This design was run with modified .lib files in place of the original ASAP7 PDK's. Gate delays, capacitances and power were changed (see the excerpt below), so these are not the results of the original ASAP7. The PDK's .lef, .gds and wire RC files are unchanged.

<file path="config.mk">
export PLATFORM = asap7
export DESIGN_NAME = reward_scheduler_flat
export DESIGN_NICKNAME = d
export VERILOG_FILES = /design/src/rtl/reward_scheduler_if.sv /design/src/rtl/reward_scheduler.sv /design/src/flat_wrapper.sv
export SDC_FILE = /design/constraint.sdc
export NUM_CORES = 1
export LEC_CHECK = 0
export ABC_AREA = 1
export BUFFER_PORTS_ARGS = -buffer_cell BUFx2_ASAP7_75t_R
export CAP_MARGIN = 20
export CORE_ASPECT_RATIO = 0.5
export CORE_MARGIN = 2
export CORE_UTILIZATION = 49
export CORNER = TC
export CTS_CLUSTER_SIZE = 25
export DETAILED_ROUTE_END_ITERATION = 8
export PLACE_DENSITY = 0.9
export SYNTH_ARGS = -nofsm -noshare
export SYNTH_HDL_FRONTEND = slang
export SYNTH_SLANG_ARGS = --single-unit
export TC_NLDM_LIB_FILES = /design/modified/asap7sc7p5t_AO_RVT_TT_nldm_211120.lib /design/modified/asap7sc7p5t_INVBUF_RVT_TT_nldm_220122.lib /design/modified/asap7sc7p5t_OA_RVT_TT_nldm_211120.lib /design/modified/asap7sc7p5t_SIMPLE_RVT_TT_nldm_211120.lib /design/modified/asap7sc7p5t_SEQ_RVT_TT_nldm_220123.lib
</file>
<file path="constraint.sdc">
# times in ps, capacitances in fF
create_clock -name clock -period 620 [get_ports clock]
set_input_delay 0 -clock clock [delete_from_list [all_inputs] [get_ports clock]]
set_output_delay 0 -clock clock [all_outputs]
set_load 5 [all_outputs]
</file>
<file path="src/rtl/reward_scheduler_if.sv">
`default_nettype none
// ============================================================================
//  Module      : reward_scheduler_if
//  Description : Bundle of requester, engine and result signals shared by the
//                reward scheduler and its environment.
//                  master : scheduler side (drives acks, engine launch,
//                           captured fields and the result)
//                  slave  : environment side (requesters, engine, result sink)
//                Signals:
//                  req[N_REQ], req_pkt[N_REQ*5*WORD_WIDTH]  requests and packets
//                  req_ack[N_REQ]                           one-hot capture pulse
//                  eng_en, eng_<field>[WORD_WIDTH]          engine launch + fields
//                  eng_done, eng_reward[WORD_WIDTH]         engine completion
//                  res_valid, res_reward, res_id, res_timeout, busy
//  Revision    : 1.0 - initial release
// ============================================================================
interface reward_scheduler_if #(
    parameter int WORD_WIDTH = 16,
    parameter int N_REQ      = 4
);
    localparam int ID_W = $clog2(N_REQ);

    logic [N_REQ-1:0]              req;
    logic [N_REQ*5*WORD_WIDTH-1:0] req_pkt;
    logic [N_REQ-1:0]              req_ack;
    logic                          eng_en;
    logic [WORD_WIDTH-1:0]         eng_sourceID;
    logic [WORD_WIDTH-1:0]         eng_batteryStat;
    logic [WORD_WIDTH-1:0]         eng_Value;
    logic [WORD_WIDTH-1:0]         eng_clusterID;
    logic [WORD_WIDTH-1:0]         eng_destinationID;
    logic                          eng_done;
    logic [WORD_WIDTH-1:0]         eng_reward;
    logic                          res_valid;
    logic [WORD_WIDTH-1:0]         res_reward;
    logic [ID_W-1:0]               res_id;
    logic                          res_timeout;
    logic                          busy;

    modport master (
        input  req, req_pkt, eng_done, eng_reward,
        output req_ack, eng_en, eng_sourceID, eng_batteryStat, eng_Value,
               eng_clusterID, eng_destinationID,
               res_valid, res_reward, res_id, res_timeout, busy
    );

    modport slave (
        output req, req_pkt, eng_done, eng_reward,
        input  req_ack, eng_en, eng_sourceID, eng_batteryStat, eng_Value,
               eng_clusterID, eng_destinationID,
               res_valid, res_reward, res_id, res_timeout, busy
    );
endinterface
`default_nettype wire

</file>
<file path="src/rtl/reward_scheduler.sv">
`default_nettype none
// ============================================================================
//  Module      : reward_scheduler
//  Description : Round-robin scheduler sharing one reward engine among N_REQ
//                requesters. Captures one packet, pulses eng_en, waits for
//                eng_done and returns the reward tagged with the requester id.
//  Ports       : clock - rising-edge clock
//                rst   - synchronous active-high reset
//                bus   - reward_scheduler_if.master (requests, engine, result)
//  Options     : SCHED_TIMEOUT_EN - enables the WAIT-state watchdog which
//                aborts after TIMEOUT_CYCLES cycles with res_timeout=1.
//  Revision    : 1.0 - initial release
// ============================================================================
module reward_scheduler #(
    parameter int WORD_WIDTH     = 16,
    parameter int N_REQ          = 4,
    parameter int TIMEOUT_CYCLES = 255
) (
    input  wire logic              clock,
    input  wire logic              rst,
    reward_scheduler_if.master     bus
);
    localparam int ID_W = $clog2(N_REQ);

    localparam logic [1:0] S_IDLE   = 2'd0;
    localparam logic [1:0] S_LAUNCH = 2'd1;
    localparam logic [1:0] S_WAIT   = 2'd2;
    localparam logic [1:0] S_DONE   = 2'd3;

    logic [1:0]            state;
    logic [1:0]            state_nxt;
    logic [ID_W-1:0]       ptr;
    logic [ID_W-1:0]       grant_idx;
    logic [ID_W-1:0]       win_idx;
    logic                  win_found;
    logic                  timeout_hit;
    logic                  finish_wait;
    int                    scan;

    logic [WORD_WIDTH-1:0] cap_source_id;
    logic [WORD_WIDTH-1:0] cap_battery_stat;
    logic [WORD_WIDTH-1:0] cap_value;
    logic [WORD_WIDTH-1:0] cap_cluster_id;
    logic [WORD_WIDTH-1:0] cap_destination_id;
    logic [WORD_WIDTH-1:0] res_reward_q;
    logic [ID_W-1:0]       res_id_q;
    logic                  res_timeout_q;

    // Round-robin search: walk N_REQ positions starting at ptr, first set bit wins.
    always_comb begin
        win_found = 1'b0;
        win_idx   = '0;
        scan      = 0;
        for (int i = 0; i < N_REQ; i++) begin
            scan = int'(ptr) + i;
            if (scan >= N_REQ) begin
                scan = scan - N_REQ;
            end
            if (!win_found && bus.req[ID_W'(scan)]) begin
                win_found = 1'b1;
                win_idx   = ID_W'(scan);
            end
        end
    end

    assign finish_wait = (state == S_WAIT) && (bus.eng_done || timeout_hit);

`ifdef SCHED_TIMEOUT_EN
    localparam int CW = $clog2(TIMEOUT_CYCLES + 1);
    logic [CW-1:0] wait_cnt;

    // Cleared while in LAUNCH so the first WAIT cycle sees 0; the watchdog
    // fires in the TIMEOUT_CYCLES-th WAIT cycle.
    always_ff @(posedge clock) begin
        if (rst) begin
            wait_cnt <= '0;
        end else if (state == S_LAUNCH) begin
            wait_cnt <= '0;
        end else if (state == S_WAIT) begin
            wait_cnt <= wait_cnt + CW'(1);
        end
    end

    assign timeout_hit = (state == S_WAIT) && (wait_cnt == CW'(TIMEOUT_CYCLES - 1));
    assign bus.res_timeout = res_timeout_q;
`else
    logic timeout_cfg_unused;
    assign timeout_cfg_unused = (TIMEOUT_CYCLES == 0) ^ res_timeout_q;
    assign timeout_hit        = 1'b0;
    assign bus.res_timeout    = 1'b0;
`endif

    // State register
    always_ff @(posedge clock) begin
        if (rst) begin
            state <= S_IDLE;
        end else begin
            state <= state_nxt;
        end
    end

    // Next-state logic; eng_done outside WAIT is simply not looked at.
    always_comb begin
        state_nxt = state;
        case (state)
            S_IDLE:   if (win_found) state_nxt = S_LAUNCH;
            S_LAUNCH: state_nxt = S_WAIT;
            S_WAIT:   if (bus.eng_done || timeout_hit) state_nxt = S_DONE;
            S_DONE:   state_nxt = S_IDLE;
            default:  state_nxt = S_IDLE;
        endcase
    end

    // Capture and result registers
    always_ff @(posedge clock) begin
        if (rst) begin
            ptr                <= '0;
            grant_idx          <= '0;
            cap_source_id      <= '0;
            cap_battery_stat   <= '0;
            cap_value          <= '0;
            cap_cluster_id     <= '0;
            cap_destination_id <= '0;
            res_reward_q       <= '0;
            res_id_q           <= '0;
            res_timeout_q      <= 1'b0;
        end else begin
            if (state == S_IDLE && win_found) begin
                grant_idx          <= win_idx;
                ptr                <= (win_idx == ID_W'(N_REQ - 1)) ? '0 : win_idx + ID_W'(1);
                cap_source_id      <= bus.req_pkt[(int'(win_idx)*5 + 0)*WORD_WIDTH +: WORD_WIDTH];
                cap_battery_stat   <= bus.req_pkt[(int'(win_idx)*5 + 1)*WORD_WIDTH +: WORD_WIDTH];
                cap_value          <= bus.req_pkt[(int'(win_idx)*5 + 2)*WORD_WIDTH +: WORD_WIDTH];
                cap_cluster_id     <= bus.req_pkt[(int'(win_idx)*5 + 3)*WORD_WIDTH +: WORD_WIDTH];
                cap_destination_id <= bus.req_pkt[(int'(win_idx)*5 + 4)*WORD_WIDTH +: WORD_WIDTH];
            end
            if (finish_wait) begin
                // A real completion in the same cycle as the watchdog wins.
                res_reward_q  <= bus.eng_done ? bus.eng_reward : '0;
                res_id_q      <= grant_idx;
                res_timeout_q <= !bus.eng_done;
            end
        end
    end

    // Output decode
    always_comb begin
        bus.eng_en    = (state == S_LAUNCH);
        bus.req_ack   = (state == S_LAUNCH) ? (N_REQ'(1) << grant_idx) : '0;
        bus.res_valid = (state == S_DONE);
        bus.busy      = (state != S_IDLE);
    end

    assign bus.eng_sourceID      = cap_source_id;
    assign bus.eng_batteryStat   = cap_battery_stat;
    assign bus.eng_Value         = cap_value;
    assign bus.eng_clusterID     = cap_cluster_id;
    assign bus.eng_destinationID = cap_destination_id;
    assign bus.res_reward        = res_reward_q;
    assign bus.res_id            = res_id_q;
endmodule
`default_nettype wire

</file>
<file path="src/flat_wrapper.sv">
// flat-port wrapper written by rule: the top's interface ports become plain ports
module reward_scheduler_flat 
#(
    parameter int WORD_WIDTH     = 16,
    parameter int N_REQ          = 4,
    parameter int TIMEOUT_CYCLES = 255
)
  (clock, rst, bus_req, bus_req_pkt, bus_eng_done, bus_eng_reward, bus_req_ack, bus_eng_en, bus_eng_sourceID, bus_eng_batteryStat, bus_eng_Value, bus_eng_clusterID, bus_eng_destinationID, bus_res_valid, bus_res_reward, bus_res_id, bus_res_timeout, bus_busy);
  reward_scheduler_if #(.WORD_WIDTH(WORD_WIDTH), .N_REQ(N_REQ)) bus_i ();
  input  wire logic clock;
  input  wire logic rst;
  input wire logic [$bits(bus_i.req)-1:0] bus_req;
  input wire logic [$bits(bus_i.req_pkt)-1:0] bus_req_pkt;
  input wire logic [$bits(bus_i.eng_done)-1:0] bus_eng_done;
  input wire logic [$bits(bus_i.eng_reward)-1:0] bus_eng_reward;
  output wire logic [$bits(bus_i.req_ack)-1:0] bus_req_ack;
  output wire logic [$bits(bus_i.eng_en)-1:0] bus_eng_en;
  output wire logic [$bits(bus_i.eng_sourceID)-1:0] bus_eng_sourceID;
  output wire logic [$bits(bus_i.eng_batteryStat)-1:0] bus_eng_batteryStat;
  output wire logic [$bits(bus_i.eng_Value)-1:0] bus_eng_Value;
  output wire logic [$bits(bus_i.eng_clusterID)-1:0] bus_eng_clusterID;
  output wire logic [$bits(bus_i.eng_destinationID)-1:0] bus_eng_destinationID;
  output wire logic [$bits(bus_i.res_valid)-1:0] bus_res_valid;
  output wire logic [$bits(bus_i.res_reward)-1:0] bus_res_reward;
  output wire logic [$bits(bus_i.res_id)-1:0] bus_res_id;
  output wire logic [$bits(bus_i.res_timeout)-1:0] bus_res_timeout;
  output wire logic [$bits(bus_i.busy)-1:0] bus_busy;
  assign bus_i.req = bus_req;
  assign bus_i.req_pkt = bus_req_pkt;
  assign bus_i.eng_done = bus_eng_done;
  assign bus_i.eng_reward = bus_eng_reward;
  assign bus_req_ack = bus_i.req_ack;
  assign bus_eng_en = bus_i.eng_en;
  assign bus_eng_sourceID = bus_i.eng_sourceID;
  assign bus_eng_batteryStat = bus_i.eng_batteryStat;
  assign bus_eng_Value = bus_i.eng_Value;
  assign bus_eng_clusterID = bus_i.eng_clusterID;
  assign bus_eng_destinationID = bus_i.eng_destinationID;
  assign bus_res_valid = bus_i.res_valid;
  assign bus_res_reward = bus_i.res_reward;
  assign bus_res_id = bus_i.res_id;
  assign bus_res_timeout = bus_i.res_timeout;
  assign bus_busy = bus_i.busy;
  reward_scheduler #(.WORD_WIDTH(WORD_WIDTH), .N_REQ(N_REQ), .TIMEOUT_CYCLES(TIMEOUT_CYCLES)) u_core (.clock(clock), .rst(rst), .bus(bus_i));
endmodule
</file>
<file path="asap7_excerpts/config.mk">
# Excerpt of asap7/config.mk
# The design's config.mk overrides what is set with ?=.
export DONT_USE_CELLS          = *x1p*_ASAP7* *xp*_ASAP7*
export DONT_USE_CELLS          += SDF* ICG*
export IO_PLACER_H             ?= M4
export IO_PLACER_V             ?= M5
export MIN_ROUTING_LAYER       ?= M2
export MIN_CLK_ROUTING_LAYER   ?= M4
export MAX_ROUTING_LAYER       ?= M7
</file>
<file path="asap7_excerpts/tech.lef">
# Excerpt of asap7/lef/asap7_tech_1x_201209.lef
LAYER M1
  TYPE ROUTING ;
  DIRECTION VERTICAL ;
  PITCH 0.036 ;
  WIDTH 0.018 ;
END M1
LAYER M2
  TYPE ROUTING ;
  DIRECTION HORIZONTAL ;
  WIDTH 0.018 ;
  PITCH 0.045 0.036 ;
END M2
LAYER M3
  TYPE ROUTING ;
  DIRECTION VERTICAL ;
  PITCH 0.036 ;
  WIDTH 0.018 ;
END M3
LAYER M4
  TYPE ROUTING ;
  DIRECTION HORIZONTAL ;
  PITCH 0.048 ;
  WIDTH 0.024 ;
END M4
LAYER M5
  TYPE ROUTING ;
  DIRECTION VERTICAL ;
  PITCH 0.048 ;
  WIDTH 0.024 ;
END M5
LAYER M6
  TYPE ROUTING ;
  DIRECTION HORIZONTAL ;
  PITCH 0.064 ;
  WIDTH 0.032 ;
END M6
LAYER M7
  TYPE ROUTING ;
  DIRECTION VERTICAL ;
  PITCH 0.064 ;
  WIDTH 0.032 ;
  TYPE ROUTING ;
  DIRECTION VERTICAL ;
END M7
# Excerpt of asap7/lef/asap7sc7p5t_28_R_1x_220121a.lef
SITE asap7sc7p5t
  CLASS CORE ;
  SIZE 0.054 BY 0.270 ;
END asap7sc7p5t
</file>
<file path="asap7_excerpts/setRC.tcl">
# Excerpt of asap7/setRC.tcl
# Resistance in kohm and capacitance in fF, per um of wire. Final timing uses extracted values instead.
set_layer_rc -layer M2 -resistance 4.62311E-02 -capacitance 1.84542E-01
set_layer_rc -layer M3 -resistance 3.63251E-02 -capacitance 1.53955E-01
set_layer_rc -layer M4 -resistance 2.03083E-02 -capacitance 1.89434E-01
set_layer_rc -layer M5 -resistance 1.93005E-02 -capacitance 1.71593E-01
set_layer_rc -layer M6 -resistance 1.18619E-02 -capacitance 1.76146E-01
set_layer_rc -layer M7 -resistance 1.25311E-02 -capacitance 1.47030E-01
set_wire_rc -signal -resistance 3.23151E-02 -capacitance 1.73323E-01
set_wire_rc -clock -resistance 5.13971E-02 -capacitance 1.44549E-01
</file>
<file path="asap7_excerpts/modified/cells.lib">
/* Modified .lib (not the original ASAP7 values) */
/* Excerpt of the modified library that the flow read. It holds, for a selection of cell families,
   the type with the most instances after synthesis (run 1). It also covers part of the worst setup
   path after synthesis (run 1). Delay tables are given for some arcs of that path, cut to the rows
   and columns near its slews and loads. Where several tables fit an arc's edges, the slowest sets
   its delay; tables that set no delay on this path are left out. The other tables are samples, cut
   to their first index points. All files have the units and conditions of the first. Other cells,
   attributes and tables are omitted. */
/* /design/modified/asap7sc7p5t_AO_RVT_TT_nldm_211120.lib (modified) */
library (asap7sc7p5t_AO_RVT_TT_nldm_211120) {
  delay_model : table_lookup;
  capacitive_load_unit (1,ff);
  leakage_power_unit : "1pW";
  time_unit : "1ps";
  voltage_unit : "1V";
  nom_voltage : 0.7;
  lu_table_template (delay_template_7x7_x1) {
    variable_1 : input_net_transition;
    variable_2 : total_output_net_capacitance;
  }
  cell (AOI21x1_ASAP7_75t_R) {
    area : 0.11664;
    leakage_power () {
      value : 167.586;
    }
    pin (Y) {
      direction : output;
      function : "(!A1 * !B) + (!A2 * !B)";
      timing () {
        related_pin : "A1";
        timing_sense : negative_unate;
        timing_type : combinational;
        cell_rise (delay_template_7x7_x1) {
          index_1 ("5, 10");
          index_2 ("0.36, 0.72, 1.44");
          values ( \
            "8.55295, 10.1525, 13.2259", \
            "9.85847, 11.4428, 14.5346" \
          );
        }
      }
    }
    pin (A1) {
      direction : input;
      capacitance : 1.10139;
    }
    pin (A2) {
      direction : input;
      capacitance : 0.953656;
    }
    pin (B) {
      direction : input;
      capacitance : 1.12303;
    }
  }
}
/* /design/modified/asap7sc7p5t_INVBUF_RVT_TT_nldm_220122.lib (modified) */
library (asap7sc7p5t_INVBUF_RVT_TT_nldm_211120) {
  lu_table_template (delay_template_7x7_x1) {
    variable_1 : input_net_transition;
    variable_2 : total_output_net_capacitance;
  }
  power_lut_template (power_template_7x7_x1) {
    variable_1 : input_transition_time;
    variable_2 : total_output_net_capacitance;
  }
  cell (BUFx2_ASAP7_75t_R) {
    area : 0.0729;
    leakage_power () {
      value : 159.618;
    }
    pin (Y) {
      direction : output;
      function : "A";
    }
    pin (A) {
      direction : input;
      capacitance : 0.470166;
    }
  }
  cell (BUFx3_ASAP7_75t_R) {
    area : 0.08748;
    pin (Y) {
      direction : output;
      function : "A";
      timing () {
        related_pin : "A";
        timing_sense : positive_unate;
        timing_type : combinational;
        cell_rise (delay_template_7x7_x1) {
          index_1 ("5, 10, 20");
          index_2 ("1.44, 2.88");
          values ( \
            "21.6236, 25.0176", \
            "24.1223, 27.4994", \
            "28.763, 32.1065" \
          );
        }
      }
    }
    pin (A) {
      direction : input;
      capacitance : 0.554039;
    }
  }
  cell (BUFx6f_ASAP7_75t_R) {
    area : 0.1458;
    pin (Y) {
      direction : output;
      function : "A";
      timing () {
        related_pin : "A";
        timing_sense : positive_unate;
        timing_type : combinational;
        cell_fall (delay_template_7x7_x1) {
          index_1 ("10, 20, 40");
          index_2 ("5.76, 11.52");
          values ( \
            "28.11, 33.4221", \
            "33.1052, 38.4178", \
            "41.7392, 47.2364" \
          );
        }
      }
    }
    pin (A) {
      direction : input;
      capacitance : 1.05853;
    }
  }
  cell (INVx1_ASAP7_75t_R) {
    area : 0.04374;
    leakage_power () {
      value : 81.8541;
    }
    pin (Y) {
      direction : output;
      function : "!A";
      timing () {
        related_pin : "A";
        timing_sense : negative_unate;
        timing_type : combinational;
        cell_rise (delay_template_7x7_x1) {
          index_1 ("5, 10, 20");
          index_2 ("0.72, 1.44");
          values ( \
            "8.77208, 12.4984", \
            "11.0482, 14.7522", \
            "14.7234, 19.3911" \
          );
        }
      }
      internal_power () {
        related_pin : "A";
        rise_power (power_template_7x7_x1) {
          index_1 ("5, 10");
          index_2 ("0.72, 1.44");
          values ( \
            "0.213974, 0.219572", \
            "0.204577, 0.209859" \
          );
        }
      }
    }
    pin (A) {
      direction : input;
      capacitance : 0.483544;
    }
  }
}
/* /design/modified/asap7sc7p5t_OA_RVT_TT_nldm_211120.lib (modified) */
library (asap7sc7p5t_OA_RVT_TT_nldm_211120) {
  lu_table_template (delay_template_7x7_x1) {
    variable_1 : input_net_transition;
    variable_2 : total_output_net_capacitance;
  }
  power_lut_template (power_template_7x7_x1) {
    variable_1 : input_transition_time;
    variable_2 : total_output_net_capacitance;
  }
  cell (OAI21x1_ASAP7_75t_R) {
    area : 0.11664;
    leakage_power () {
      value : 168.102;
    }
    pin (Y) {
      direction : output;
      function : "(!A1 * !A2) + (!B)";
      timing () {
        related_pin : "B";
        timing_sense : negative_unate;
        timing_type : combinational;
        when : "(!A1 * A2)";
        cell_rise (delay_template_7x7_x1) {
          index_1 ("10, 20");
          index_2 ("0.72, 1.44");
          values ( \
            "6.69023, 8.11833", \
            "8.85315, 10.8033" \
          );
        }
      }
      internal_power () {
        related_pin : "B";
        when : "(!A1 * A2)";
        rise_power (power_template_7x7_x1) {
          index_1 ("5, 10");
          index_2 ("0.72, 1.44, 2.88");
          values ( \
            "0.462422, 0.467388, 0.475369", \
            "0.448952, 0.457947, 0.461217" \
          );
        }
      }
    }
    pin (A1) {
      direction : input;
      capacitance : 0.94554;
    }
    pin (A2) {
      direction : input;
      capacitance : 0.809622;
    }
    pin (B) {
      direction : input;
      capacitance : 1.06309;
    }
  }
}
/* /design/modified/asap7sc7p5t_SIMPLE_RVT_TT_nldm_211120.lib (modified) */
library (asap7sc7p5t_SIMPLE_RVT_TT_nldm_211120) {
  lu_table_template (delay_template_7x7_x1) {
    variable_1 : input_net_transition;
    variable_2 : total_output_net_capacitance;
  }
  cell (AND2x2_ASAP7_75t_R) {
    area : 0.08748;
    leakage_power () {
      value : 151.284;
    }
    pin (Y) {
      direction : output;
      function : "(A * B)";
      timing () {
        related_pin : "A";
        timing_sense : positive_unate;
        timing_type : combinational;
        cell_rise (delay_template_7x7_x1) {
          index_1 ("5, 10, 20");
          index_2 ("1.44, 2.88");
          values ( \
            "20.7989, 24.6342", \
            "22.0954, 25.9191", \
            "24.5663, 28.3835" \
          );
        }
      }
    }
    pin (A) {
      direction : input;
      capacitance : 0.391494;
    }
    pin (B) {
      direction : input;
      capacitance : 0.426321;
    }
  }
  cell (NAND2x1_ASAP7_75t_R) {
    area : 0.08748;
    leakage_power () {
      value : 113.132;
    }
    pin (Y) {
      direction : output;
      function : "(!A) + (!B)";
      timing () {
        related_pin : "A";
        timing_sense : negative_unate;
        timing_type : combinational;
        cell_rise (delay_template_7x7_x1) {
          index_1 ("5, 10, 20");
          index_2 ("0.72, 1.44, 2.88");
          values ( \
            "14.0091, 18.0108, 25.8158", \
            "16.3249, 20.4579, 28.2369", \
            "21.2634, 25.3186, 33.1939" \
          );
        }
      }
    }
    pin (A) {
      direction : input;
      capacitance : 0.762441;
    }
    pin (B) {
      direction : input;
      capacitance : 0.762555;
    }
  }
  cell (NOR2x1_ASAP7_75t_R) {
    area : 0.08748;
    leakage_power () {
      value : 68.1121;
    }
    pin (Y) {
      direction : output;
      function : "(!A * !B)";
      timing () {
        related_pin : "A";
        timing_sense : negative_unate;
        timing_type : combinational;
        cell_fall (delay_template_7x7_x1) {
          index_1 ("10, 20, 40");
          index_2 ("0.72, 1.44");
          values ( \
            "11.7369, 14.5032", \
            "15.3003, 18.398", \
            "20.2823, 24.6287" \
          );
        }
      }
    }
    pin (A) {
      direction : input;
      capacitance : 0.851156;
    }
    pin (B) {
      direction : input;
      capacitance : 0.864603;
    }
  }
  cell (OR3x1_ASAP7_75t_R) {
    area : 0.08748;
    leakage_power () {
      value : 73.102;
    }
    pin (Y) {
      direction : output;
      function : "(A) + (B) + (C)";
      timing () {
        related_pin : "A";
        timing_sense : positive_unate;
        timing_type : combinational;
        cell_rise (delay_template_7x7_x1) {
          index_1 ("5, 10, 20");
          index_2 ("0.72, 1.44");
          values ( \
            "17.8283, 21.9291", \
            "20.0737, 24.1668", \
            "23.9262, 28.0292" \
          );
        }
      }
    }
    pin (A) {
      direction : input;
      capacitance : 0.591509;
    }
    pin (B) {
      direction : input;
      capacitance : 0.553062;
    }
    pin (C) {
      direction : input;
      capacitance : 0.553348;
    }
  }
  cell (TIELOx1_ASAP7_75t_R) {
    area : 0.04374;
    leakage_power () {
      value : 1.20858;
    }
    pin (L) {
      direction : output;
      function : "0";
    }
  }
  cell (XNOR2x2_ASAP7_75t_R) {
    area : 0.16038;
    leakage_power () {
      value : 352.44;
    }
    pin (Y) {
      direction : output;
      function : "(A * B) + (!A * !B)";
      timing () {
        related_pin : "A";
        timing_sense : positive_unate;
        timing_type : combinational;
        when : "B";
        cell_rise (delay_template_7x7_x1) {
          index_1 ("5, 10");
          index_2 ("1.44, 2.88");
          values ( \
            "20.78, 24.287", \
            "21.8756, 25.3821" \
          );
        }
      }
    }
    pin (A) {
      direction : input;
      capacitance : 0.933749;
    }
    pin (B) {
      direction : input;
      capacitance : 0.902734;
    }
  }
}
/* /design/modified/asap7sc7p5t_SEQ_RVT_TT_nldm_220123.lib (modified) */
library (asap7sc7p5t_SEQ_RVT_TT_nldm_220123) {
  lu_table_template (delay_template_7x7) {
    variable_1 : input_net_transition;
    variable_2 : total_output_net_capacitance;
  }
  power_lut_template (passive_power_template_7x1) {
    variable_1 : input_transition_time;
  }
  cell (DFFHQNx1_ASAP7_75t_R) {
    area : 0.2916;
    leakage_power () {
      value : 305.55;
    }
    pin (QN) {
      direction : output;
      function : "IQN";
      timing () {
        related_pin : "CLK";
        timing_sense : non_unate;
        timing_type : rising_edge;
        cell_rise (delay_template_7x7) {
          index_1 ("5, 10");
          index_2 ("0.72, 1.44, 2.88");
          values ( \
            "46.8856, 51.7585, 59.6949", \
            "48.6113, 53.4897, 61.4278" \
          );
        }
      }
    }
    pin (CLK) {
      direction : input;
      capacitance : 0.455747;
      internal_power () {
        when : "(!D * !QN)";
        fall_power (passive_power_template_7x1) {
          index_1 ("5, 10");
          values ( \
            "0.975523, 0.969689" \
          );
        }
      }
    }
    pin (D) {
      direction : input;
      capacitance : 0.536469;
    }
    ff (IQN,IQNN) {
      clocked_on : "CLK";
      next_state : "!D";
    }
  }
}
</file>
(results with the modified .lib)
After elaboration in Yosys (flattened, before gate mapping)

Index checks and enable logic that the tools add are counted.

Input port bits: 343
Register bits after elaboration: 104
Latch bits: 0
Memories: 0
RAM bits: 0
ROM bits: 0
Output and inout port bits: 106
Word-level logic and storage cells: 84

Bitwise logic cells: 0
Mux-type cells: 30
Add/sub/neg operators: 12
Magnitude comparators: 8
Div/mod/pow operators: 0
Equal/unequal tests: 6
$mul: 1
Reductions and logical operators: 11
Shift-type cells: 6

Operators with widths:

| cell                  | count |
|---|---|
| $shiftx 320x32->16    | 5 |
| $add 28x3->28 const B | 2 |
| $add 28x2->28 const B | 1 |
| $add 28x4->28 const B | 1 |
| $mux 2                | 11 |
| $lt 2x4->1 const B    | 4 |
| $mux 16               | 1 |
| $mux 1                | 12 |
| $ge 3x3->1 const B    | 3 |
| $bmux 1 s2            | 4 |
| $pmux 2 s4            | 1 |
| $sub 2x1->2 const B   | 4 |
| $add 2x2->3 const B   | 2 |
| $eq 2x2->1 const B    | 3 |
| $logic_and 1x1->1     | 5 |
| $mul 2x3->5 const B   | 1 |
| $mux 4                | 1 |
| $shl 1x2->4 const A   | 1 |
| $add 2x1->3 const B   | 1 |
| $ge 2x3->1 const B    | 1 |
| $logic_not 1->1       | 3 |
| $add 2x1->2 const B   | 1 |
| $eq 2x1->1 const B    | 1 |
| $logic_not 2->1       | 1 |
| 4 further kinds       | 4 |

Logic depth before layout (Yosys ltp)

Gate-level depths: netlist (run 1).

Word-level depth: 18
Gate-level depth with buffers: 15
Mapped depth without buffers: 13

Least setup slack after synthesis (run 1)

OpenSTA, ideal clock, no wires.

Path type: register to register
Start point: register u_core.ptr[0]
End point: register u_core.grant_idx[0]
Data arrival time: 370.0 ps
Cell stages (with the launch flop): 14
Buffers on the path: 5
Period minus slack after synthesis: 388.2 ps
Library setup time: 18.2 ps
Path slack: 231.8 ps
Required time: 601.8 ps
Cells stage by stage: DFFHQNx1 -> BUFx6f -> BUFx12f -> AND2x2 -> NOR2x1 -> OAI21x1 -> NOR2x1 -> OAI21x1 -> OAI21x1 -> BUFx12f -> BUFx6f -> NAND2x1 -> OA211x2 -> BUFx3

Word-level cells in the longest chain between the ends: 16
Elaborated cells between the ends (all ways): 42
Classes of those cells: add/sub (7); order compare (4); mux (24); reduce/logical (7)

RTL lines:

| element                                              | line                    | text |
|---|---|---|
| start: declaration                                   | reward_scheduler.sv:32  | `logic [ID_W-1:0] ptr;` |
| start signal: assignment                             | reward_scheduler.sv:130 | `ptr <= (win_idx == ID_W'(N_REQ - 1)) ? '0 : win_idx + ID_W'(1);` |
| branches (longest 16 deep; another with $add 2x1->3) | --                      |  |
| end signal: assignment                               | reward_scheduler.sv:129 | `grant_idx <= win_idx;` |
| end: declaration                                     | reward_scheduler.sv:33  | `logic [ID_W-1:0] grant_idx;` |

Parallel ways; which one is timed is not known. The select of a mux whose other input is x is not followed.
A chain may end at the register's enable or synchronous reset.

Worst setup path in the final report (run 1)

Start point: register u_core.ptr[0]
End point: register u_core.cap_cluster_id[11], in the netlist u_core.bus.eng_clusterID[11]

Word-level cells in the longest chain between the ends: 18
Elaborated cells between the ends (all ways): 45
Classes of those cells: add/sub (8); mul (1); order compare (4); shift (1); mux (24); reduce/logical (7)

RTL lines:

| element                                              | line                    | text |
|---|---|---|
| branches (longest 18 deep; another with $add 2x1->3) | --                      |  |
| end signal: assignment                               | reward_scheduler.sv:134 | `cap_cluster_id <= bus.req_pkt[(int'(win_idx)*5 + 3)*WORD_WIDTH +: WORD_WIDTH];` |
| end: declaration                                     | reward_scheduler.sv:43  | `logic [WORD_WIDTH-1:0] cap_cluster_id;` |

Parallel ways; which one is timed is not known. The select of a mux whose other input is x is not followed.

Cells and area after synthesis (run 1), for the excerpt's cell types

Cells by type:

| cell                          | count | total area (µm²) |
|---|---|---|
| INVx1                         | 280   | 12.247 |
| OAI21x1                       | 127   | 14.813 |
| AOI21x1                       | 105   | 12.247 |
| DFFHQNx1                      | 104   | 30.326 |
| NAND2x1                       | 101   | 8.835 |
| BUFx2                         | 57    | 4.155 |
| AND2x2                        | 56    | 4.899 |
| NOR2x1                        | 38    | 3.324 |
| BUFx3                         | 23    | 2.012 |
| BUFx6f                        | 10    | 1.458 |
| XNOR2x2                       | 1     | 0.160 |
| OR3x1                         | 1     | 0.087 |
| TIELOx1                       | 1     | 0.044 |
| types not in the excerpt (16) | 250   | 28.110 |
| total                         | 1,154 | 122.720 |

Cell delays on the worst setup path before layout (run 1)

OpenSTA, ideal clock, no wires.

Path type: register to register
Launch clock arrival: 0.0 ps

Arcs:

| cell     | timing arc | edge in and out | slew at the input (ps) | fanout | output load (fF) | arc delay (ps) | output arrival (ps) |
|---|---|---|---|---|---|---|---|
| DFFHQNx1 | CLK -> QN  | rise -> rise    | 0.0                    | 1      | 1.06             | 47.4           | 47.4 |
| BUFx6f   | A -> Y     | rise -> rise    | 21.1                   | 10     | 8.37             | 34.3           | 81.8 |
| BUFx12f  | A -> Y     | rise -> rise    | 23.6                   | 10     | 7.79             | 31.0           | 112.7 |
| AND2x2   | A -> Y     | rise -> rise    | 16.0                   | 2      | 1.32             | 23.2           | 136.0 |
| NOR2x1   | A -> Y     | rise -> fall    | 12.0                   | 1      | 0.81             | 12.8           | 148.8 |
| OAI21x1  | A2 -> Y    | fall -> rise    | 13.3                   | 4      | 3.85             | 21.9           | 170.7 |
| NOR2x1   | B -> Y     | rise -> fall    | 37.3                   | 1      | 1.06             | 18.8           | 189.4 |
| OAI21x1  | B -> Y     | fall -> rise    | 19.0                   | 1      | 1.06             | 9.5            | 199.0 |
| OAI21x1  | B -> Y     | rise -> fall    | 19.4                   | 4      | 7.03             | 27.3           | 226.3 |
| BUFx12f  | A -> Y     | fall -> fall    | 42.6                   | 10     | 6.95             | 40.4           | 266.6 |
| BUFx6f   | A -> Y     | fall -> fall    | 14.9                   | 10     | 7.26             | 31.9           | 298.6 |
| NAND2x1  | A -> Y     | fall -> rise    | 18.3                   | 2      | 1.29             | 23.6           | 322.2 |
| OA211x2  | B -> Y     | rise -> rise    | 26.8                   | 1      | 0.55             | 26.1           | 348.3 |
| BUFx3    | A -> Y     | rise -> rise    | 9.5                    | 1      | 0.54             | 21.7           | 370.0 |

Data arrival time: 370.0 ps
Required time: 601.8 ps
Path slack: 231.8 ps

(results with the modified .lib)
==> results of run 1 <==
## cell families (layout without fill, tap and decap cells)
family	Yosys count	in the layout	share of synthesized area, %
AOI/OAI and AO/OA	413	413	38.5
and+or+nand+nor	230	230	18.0
other	1	1	0.0356
buffers and inverters	404	1186	18.6
DFF	104	104	24.7
xor gates and xnor gates	2	2	0.261
## registers in the layout, summed over array words and instances (netlist names), 16 cells and up
signal,cells
u_core.bus.eng_sourceID,16
u_core.bus.eng_batteryStat,16
u_core.bus.res_reward,16
u_core.bus.eng_Value,16
u_core.bus.eng_destinationID,16
u_core.bus.eng_clusterID,16
## layout by cell type (no fill, tap or decap), drive strengths merged
master   count
INV        310
OR3          1
AOI211       5
XNOR2        1
DFFHQN     104
AND2        56
NOR3        24
BUF        873
NAND2      101
AOI21      105
AO21        56
OA211       19
NAND3        1
TIELO        1
AND3         7
CKINVDC      3
OA21        59
NOR2        40
XOR2         1
OAI21      127
OAI22       23
AOI22       19
## cells in the mapped netlist (all sizes together)
master	instances	area share, %
AND2	56	4.0
AND3	7	0.50
AO21	56	4.0
AOI21	105	10
AOI211	5	0.71
AOI22	19	2.3
BUF	98	7.3
DFFHQN	104	25
INV	306	11
NAND2	101	7.2
NAND3	1	0.13
NOR2	40	2.9
NOR3	24	3.1
OA21	59	4.9
OA211	19	1.8
OAI21	127	12
OAI22	23	2.7
OR3	1	0.071
TIELO	1	0.036
XNOR2	1	0.13
XOR2	1	0.13
## worst register-to-register path, delay by kind of cell, from the launching register on
kind	cells	stage delay (ps)
compound gates	4	170
buf+inv	4	193
flops	1	100
simple gates	3	104
## area by class of cell
class / count / area (sq um) / share of cell area [%]
Multi-Input combinational cell: 645 / 69.6 / 38.1
Sequential cell: 104 / 30.3 / 16.6
Clock buffer: 9 / 1.57 / 0.862
Tap cell: 80 / 2.33 / 1.28
Tie cell: 1 / 0.0437 / 0.0239
Timing Repair Buffer: 864 / 63.7 / 34.9
Inverter: 306 / 13.8 / 7.57
Clock inverter: 7 / 1.31 / 0.718
## timing repair
item | CTS | global route
hold buffers | 325 | 70
setup endpoints to repair | 0 | 10
resized for setup | 0 | 1
setup buffers | 0 | 3
hold endpoints to repair | 96 | 33
## path summary, 6_finish.rpt
check	endpoint
hold reg to reg	u_core.bus.res_reward[0]
hold / removal	u_core.bus.eng_destinationID[8]
setup reg to reg	u_core.bus.eng_clusterID[11]
setup / recovery	u_core.bus.eng_clusterID[11]
## layer usage
metal	vias up	share of wire [%]	wire [microns]	global-route usage, %
M5	2	14	709	11.8
M1	5125	-	-	-
M2	6920	25	1270	23.4
M4	439	12	589	4.79
M6	2	0	0	0.0148
M3	1212	49	2440	29.0
M7	-	0.10	5	0.144
## through the flow
stage	hold slack, ps	total power [W]
2_1_floorplan	8.82	0.00199
3_3_place_gp	34.5	0.00215
3_5_place_dp	35.3	0.00216
4_1_cts	-34.5	0.00255
5_1_grt	0.00824	0.00272
6_report	1.49	0.00265
## power groups by stage
| stage | combinational (W) | sequential, W | clock (W) |
|---|---|---|---|
| floorplan | 0.00143 | 0.000561 | 0 |
| global placement | 0.00158 | 0.000568 | 0 |
| detailed placement | 0.00159 | 0.000569 | 0 |
| CTS | 0.00185 | 0.000553 | 0.000144 |
| global route | 0.00201 | 0.000557 | 0.000151 |
| finish | 0.00195 | 0.000554 | 0.000145 |
==> impl_metrics.tcl, run 1 <==
set metrics [dict create \
    ant_nets 0 \
    cp_top_family "buffers and inverters" \
    grt_pass1_wl_microns 6990 \
    cp.required_ps 691 \
    n_antenna_cell 0 \
    slew_headroom_pct 9.66 \
    fmax_mhz 1730 \
    final_max_slew_viol_count 0 \
    swShare_pct 40.4 \
    drive_gt1_share_pct 54.1 \
    cts_tree "done" \
    routedWlPerCell_microns 2.49 \
    portBuffers 447 \
    place.gp.congestion 0.617 \
    holdPathStages 6 \
    yosys_warnings 1 \
    num-fill-cells 983 \
    rsz0062_at_grt "false" \
    status "completed" \
    slowest_delay_ps 100 \
    finalCriticalPeriod_ps 578 \
    design.core.area_sq_um 241 \
    crit_slowest_cell "DFFHQNx2" \
    worst_slack_ps 42.4 \
    period_share_pct 93.2 \
    worst_r2r_path_depth 11 \
    maxCapViolations 0 \
    clock-root-buffer "BUFx8" \
    min-delay-start "bus_req_pkt[232]" \
    setup-violations-final 0 \
    p_per_area_nw_per_um2 14500 \
    critical_path_class "reg2reg" \
    clk_latency_ps 84 \
    dp_hpwl_microns 3380 \
    die_area_sq_um 401 \
    startpoint "u_core.ptr[0]" \
    cp-end-kind "flip-flop" \
    syn_avg_cell_area_sq_um 0.106 \
    yosysUniqueCellTypes 29 \
    numCtsBuffers 9 \
    mappedNetlistNets 1497 \
    r2r_start "u_core.ptr[0]" \
    clock-sinks 104 \
    critPathLaunchType "flip-flop" \
    grt_max_degree 83 \
    p_comb_share_pct 73.6 \
    worst_slew_pin_slew_ps 289 \
    cp_cell_sequence "INVx1 > NOR2x1 > OAI22x1 > NOR3x1 > OR3x1 > BUFx6f > AOI21x1 > OAI21x1 > BUFx2 > AOI21x1 > BUFx2" \
    grt_pass1_vias 12949 \
    clock_path_buffers 2 \
    clkPwrFrac_pct 5.5 \
    viasPerCell 6.80 \
    ys_seq_area_share_pct 24.7 \
    syn_inst 1154 \
    clkTransAtPathRegs_ps 30 \
    critPathMaxFanout 77 \
    postRouteWirelength_microns 5020 \
    io_pins 449 \
    die_w_microns 26.4 \
    num_rows 40 \
    drtIter0Drc 229 \
    final_area_sq_um 183 \
    place_inst 1602 \
    dpl-instance-area_sq_um 151 \
    p_leak_nw 191 \
    die_h_microns 15.2 \
    syn2layout_area_growth_pct 48.9 \
    crit_buf_inv 4 \
    internal_power_w 0.00158 \
    fin_setup_tns_ps 0 \
    layout.cells.non_filler 2016 \
    fin_util_pct 75.9 \
    irDropWorstVdd_uv 6350 \
    critPathArrivalTime_ps 649 \
    drc 0 \
    preCtsSetupSlack_ps 88.7 \
    floorplan.initialDensity_pct 51.0 \
    overflow 0 \
    ys_ff_latch 104 \
    worst-path-stages 11 \
    hold_viol 0 \
    pwr-share-seq_pct 20.9 \
    first_pass_iters 4 \
    hold_class "in2reg" \
    switchingPower_w 0.00107 \
    reg2reg_slack_ps 42 \
    htreeDepth 3 \
    skew_ps 6.40 \
    vias 13700 \
    syn-cell-area_sq_um 123 \
    grt.total_usage_pct 14.0 \
    nets 2274 \
]
No activity file was read; power rests on OpenSTA's default activity.
==> inputs of run 2 (changes only) <==
--- a/config.mk
+++ b/config.mk
@@ -14,7 +14,9 @@
 export CORNER = TC
 export CTS_CLUSTER_SIZE = 25
 export DETAILED_ROUTE_END_ITERATION = 8
+export MAX_ROUTING_LAYER = M5
 export PLACE_DENSITY = 0.9
+export RECOVER_POWER = 25
 export SYNTH_ARGS = -nofsm -noshare
 export SYNTH_HDL_FRONTEND = slang
 export SYNTH_SLANG_ARGS = --single-unit
(results with the modified .lib)
==> impl_metrics.tcl, run 2 (synthesis results as in run 1) <==
set metrics [dict create \
    status "finished, violations left" \
    violations "slew limit" \
    clkTransAtPathRegs_ps 32 \
    place.gp.congestion 0.678 \
    holdPathStages 6 \
    reg2reg_slack_ps 42 \
    routedWlPerCell_microns 2.46 \
    dp_hpwl_microns 3360 \
    drc 0 \
    cts_tree "done" \
    postRouteWirelength_microns 4970 \
    r2r_start "u_core.ptr[0]" \
    vias 13472 \
    die_h_microns 15.2 \
    io_pins 449 \
    syn2layout_area_growth_pct 49.2 \
    p_per_area_nw_per_um2 14500 \
    period_share_pct 93.2 \
    most-common-layout-cells "843 x BUFx2, 279 x INVx1, 127 x OAI21x1" \
    cp.required_ps 693 \
    r2r-end "u_core.bus.eng_batteryStat[10]" \
    clock-sinks 104 \
    worst_slew_pin_slew_ps 406 \
    htreeDepth 3 \
    critical_path_class "reg2reg" \
    fin_util_pct 76.0 \
    critPathArrivalTime_ps 650 \
    hold_viol 0 \
    cp-end-kind "flip-flop" \
    numCtsBuffers 9 \
    skew_ps 7.90 \
    holdPathEnd "u_core.bus.eng_destinationID[3]" \
    grt.total_usage_pct 18.1 \
    worst_slack_ps 42.3 \
    fin_setup_tns_ps 0 \
    setup-violations-final 0 \
    nets 2276 \
    slew_headroom_pct -26.9 \
    ant_nets 0 \
    overflow 0 \
    irDropWorstVdd_uv 5570 \
    viasPerCell 6.68 \
    min-delay-start "bus_req_pkt[227]" \
    first_pass_iters 4 \
    worst_r2r_path_depth 14 \
    maxCapViolations 0 \
    die_w_microns 26.4 \
    final_max_slew_viol_count 51 \
    portBuffers 447 \
    clock_path_buffers 2 \
    grt_max_degree 83 \
    drive_gt1_share_pct 54.1 \
    grt_pass1_vias 12763 \
    drtIter0Drc 230 \
    critPathLaunchType "flip-flop" \
    num_rows 40 \
    finalCriticalPeriod_ps 578 \
    clock-root-buffer "BUFx8" \
    p_leak_nw 192 \
    n_antenna_cell 0 \
    critPathMaxFanout 82 \
    preCtsSetupSlack_ps 89.3 \
    die_area_sq_um 401 \
    clk_latency_ps 85 \
    floorplan.initialDensity_pct 51.0 \
    grt_pass1_wl_microns 6920 \
    design.core.area_sq_um 241 \
    rsz0062_at_grt "false" \
    fmax_mhz 1730 \
    hold_class "in2reg" \
    layout_commonest_cell "BUFx2" \
]
run 2: cell types whose count changed in the layout (fill, tap and decap cells not counted), sizes merged:
cell	change
BUF	+2
run 2: critical path, cell delays in order (launching register included):
cell and delay (ps):
DFFHQNx2 101, AND2x2 45, NOR2x1 17, INVx1 22, OAI21x1 19, NOR2x1 20, OAI21x1 35, BUFx6f 84
AND2x2 50, OA21x2 19, BUFx2 24, OAI21x1 8, BUFx2 30, AOI21x1 12, BUFx2 30
run 2: cell type report:
class                   count  area (sq um)
inverters                 306          13.8
multi-input cells         645          69.6
repair buffers            866          63.8
well taps                  80          2.33
tie cells                   1        0.0437
clock buffers               9          1.57
clock inverters             7          1.53
flip-flops and latches    104          30.3
fillers                   995          57.8
run 2: metrics by stage:
step / std cells / power (W) / cell area (sq um) / hold slack [ps]
after global placement: 1603 / 0.00215 / 151 / 34.6
after CTS: 1945 / 0.00255 / 178 / -36.7
after global routing: 2018 / 0.00273 / 183 / 0.291
after floorplan: 1154 / 0.00199 / 123 / 8.82
final: 2018 / 0.00266 / 183 / 1.34
after detailed placement: 1603 / 0.00216 / 151 / 35.1
run 2: how the worst max path moves through the flow:
| stage | cells past startpoint | slack (ps) | endpoint | from |
|---|---|---|---|---|
| CTS | 15 | 6 | u_core.bus.eng_batteryStat[13] | u_core.ptr[0] |
| global placement | 12 | 100 | u_core.ptr[1] | u_core.ptr[0] |
| finish | 14 | 42 | u_core.bus.eng_batteryStat[10] | u_core.ptr[0] |
| global route | 16 | 31 | u_core.bus.eng_sourceID[13] | u_core.ptr[0] |
| detailed placement | 12 | 89 | u_core.bus.eng_destinationID[2] | u_core.ptr[0] |
| floorplan | 13 | 232 | u_core.grant_idx[0] | u_core.ptr[0] |
run 2: repair_timing:
item | CTS | global route
setup buffers | 0 | 2
setup endpoints to repair | 0 | 11
gates resized for setup | 0 | 1
hold buffers | 326 | 71
hold endpoints to repair | 96 | 33
run 2: power by group:
part / leakage (nW) / internal [W] / switching [W]
sequential: 31.2 / 0.000528 / 0.0000257
clock: 4.75 / 0.0000735 / 0.0000829
combinational: 156 / 0.000978 / 0.000967
run 2: layer usage:
metal,routed length (microns),vias to the layer above,global-route usage (%)
M7,0,-,-
M6,0,0,-
M5,680,0,10.8
M4,582,441,4.54
M3,2410,1212,28.9
M2,1300,6690,24.1
M1,-,5129,-
==> inputs of run 3 (changes only) <==
==> constraint.sdc (replaced) <==
# times in ps, capacitances in fF
create_clock -name clock -period 620 [get_ports clock]
set_input_delay 124 -clock clock [delete_from_list [all_inputs] [get_ports clock]]
set_output_delay 124 -clock clock [all_outputs]
set_load 5 [all_outputs]
(results with the modified .lib)
==> impl_metrics.tcl, run 3 (synthesis results as in run 1) <==
set metrics [dict create \
    drc 0 \
    cp-end-kind "flip-flop" \
    syn2layout_area_growth_pct 25.2 \
    place.gp.congestion 0.677 \
    clock_path_buffers 2 \
    most-common-layout-cells "448 x BUFx2, 279 x INVx1, 127 x OAI21x1" \
    post_cts_resized 0 \
    critPathLaunchType "flip-flop" \
    grt_pass1_vias 10665 \
    grt_max_degree 65 \
    num_rows 40 \
    postRouteWirelength_microns 4020 \
    numCtsBuffers 9 \
    slew_headroom_pct -20.7 \
    num-fill-cells 1304 \
    nets 1876 \
    routed.top_layer "M5" \
    portBuffers 447 \
    setup-violations-final 0 \
    hold_class "reg2reg" \
    clk_latency_ps 84 \
    final_area_sq_um 154 \
    cts_tree "done" \
    violations "slew limit" \
    worst_slew_pin_slew_ps 386 \
    clock-root-buffer "BUFx8" \
    final_max_slew_viol_count 51 \
    grt_pass1_wl_microns 5860 \
    drtIter0Drc 165 \
    first_pass_iters 4 \
    drive_gt1_share_pct 42.1 \
    swShare_pct 42.0 \
    clkTransAtPathRegs_ps 29 \
    pwr-share-seq_pct 24.0 \
    design.core.area_sq_um 241 \
    switchingPower_w 0.000966 \
    dp_hpwl_microns 3350 \
    drt-m2-wl_microns 1170 \
    ant_nets 0 \
    clkPwrFrac_pct 6.6 \
    clock-sinks 104 \
    wl_m3_microns 1740 \
    htreeDepth 3 \
    slowest_delay_ps 120 \
    fin_util_pct 63.8 \
    fmax_mhz 1840 \
    viasPerCell 6.89 \
    period_share_pct 87.9 \
    die_w_microns 26.4 \
    cts_setup_buffers 0 \
    io_pins 449 \
    p_leak_nw 156 \
    skew_ps 5.97 \
    layout_commonest_cell "BUFx2" \
    maxCapViolations 0 \
    routedWlPerCell_microns 2.49 \
    finalCriticalPeriod_ps 545 \
    crit_slowest_cell "DFFHQNx1" \
    dpl-instance-area_sq_um 151 \
    rsz0062_at_grt "false" \
    critical_path_class "reg2reg" \
    fin_setup_tns_ps 0 \
    critPathMaxFanout 27 \
    cp_cell_sequence "INVx1 > AO21x1 > OAI21x1 > NOR2x1 > OAI21x1 > INVx5 > OAI21x1 > BUFx6f > NOR2x1 > NOR2x1 > OAI21x1 > AOI21x1" \
    path_common_cell "OAI21x1" \
    status "finished, violations left" \
    die_area_sq_um 401 \
    overflow 0 \
    vias 11140 \
    critPathArrivalTime_ps 613 \
    p_per_area_nw_per_um2 15000 \
    floorplan.initialDensity_pct 51.0 \
    postCtsHoldBufs 0 \
    grt.total_usage_pct 15.4 \
    die_h_microns 15.2 \
    internal_power_w 0.00133 \
    hold_viol 0 \
    cp.required_ps 688 \
    wl_m4_microns 481 \
    n_antenna_cell 0 \
    p_comb_share_pct 69.4 \
    irDropWorstVdd_uv 8580 \
]
-- run 3: area by class of cell --
cell class,instances,area (sq um),share of cell area [%]
flip-flops and latches,104,30.3,19.7
repair buffers,466,34.7,22.6
inverters,306,13.8,9.00
clock inverters,6,1.20,0.778
clock buffers,10,1.65,1.07
tie cells,1,0.0437,0.0285
well taps,80,2.33,1.52
multi-input cells,645,69.6,45.3
-- run 3: final timing paths --
kind / endpoint / from / cells after the start / slack, ps
worst min-delay path: u_core.bus.eng_destinationID[10] / u_core.bus.eng_destinationID[10] / 2 / 66
worst max-delay path: u_core.bus.eng_clusterID[5] / u_core.ptr[0] / 12 / 75
worst max register to register: u_core.bus.eng_clusterID[5] / u_core.ptr[0] / 12 / 75
worst min register to register: u_core.bus.eng_destinationID[10] / u_core.bus.eng_destinationID[10] / 2 / 66
-- run 3: stage by stage --
| step | setup WS [ps] | instances | power (W) | hold WS (ps) |
|---|---|---|---|---|
| global route | 51.9 | 1618 | 0.00238 | 60.7 |
| detailed placement | 65.0 | 1602 | 0.00216 | 66.6 |
| finish | 75.3 | 1618 | 0.00230 | 66.2 |
| floorplan | 197 | 1154 | 0.00199 | 64.7 |
| CTS | 80.8 | 1618 | 0.00230 | 63.7 |
| global placement | 71.8 | 1602 | 0.00215 | 66.1 |
-- run 3: critical path: cells and delay by family, from the launching register on --
family	cells	cell delay, ps
AO/OA/AOI/OAI	6	171
flip-flops	1	120
buffers and inverters	3	171
AND/OR/NAND/NOR	3	53
-- run 3: power groups by stage --
stage | registers [W] | clock network (W) | logic, W
global route | 0.000554 | 0.000158 | 0.00167
detailed placement | 0.000569 | 0 | 0.00159
finish | 0.000552 | 0.000151 | 0.00160
floorplan | 0.000561 | 0 | 0.00143
global placement | 0.000568 | 0 | 0.00158
CTS | 0.000552 | 0.000152 | 0.00159
-- run 3: per-layer routing --
metal / global-route usage (%) / vias up
M1: - / 4329
M6: - / 0
M5: 10.3 / 0
M2: 21.8 / 5461
M4: 4.26 / 417
M7: - / -
M3: 22.2 / 933
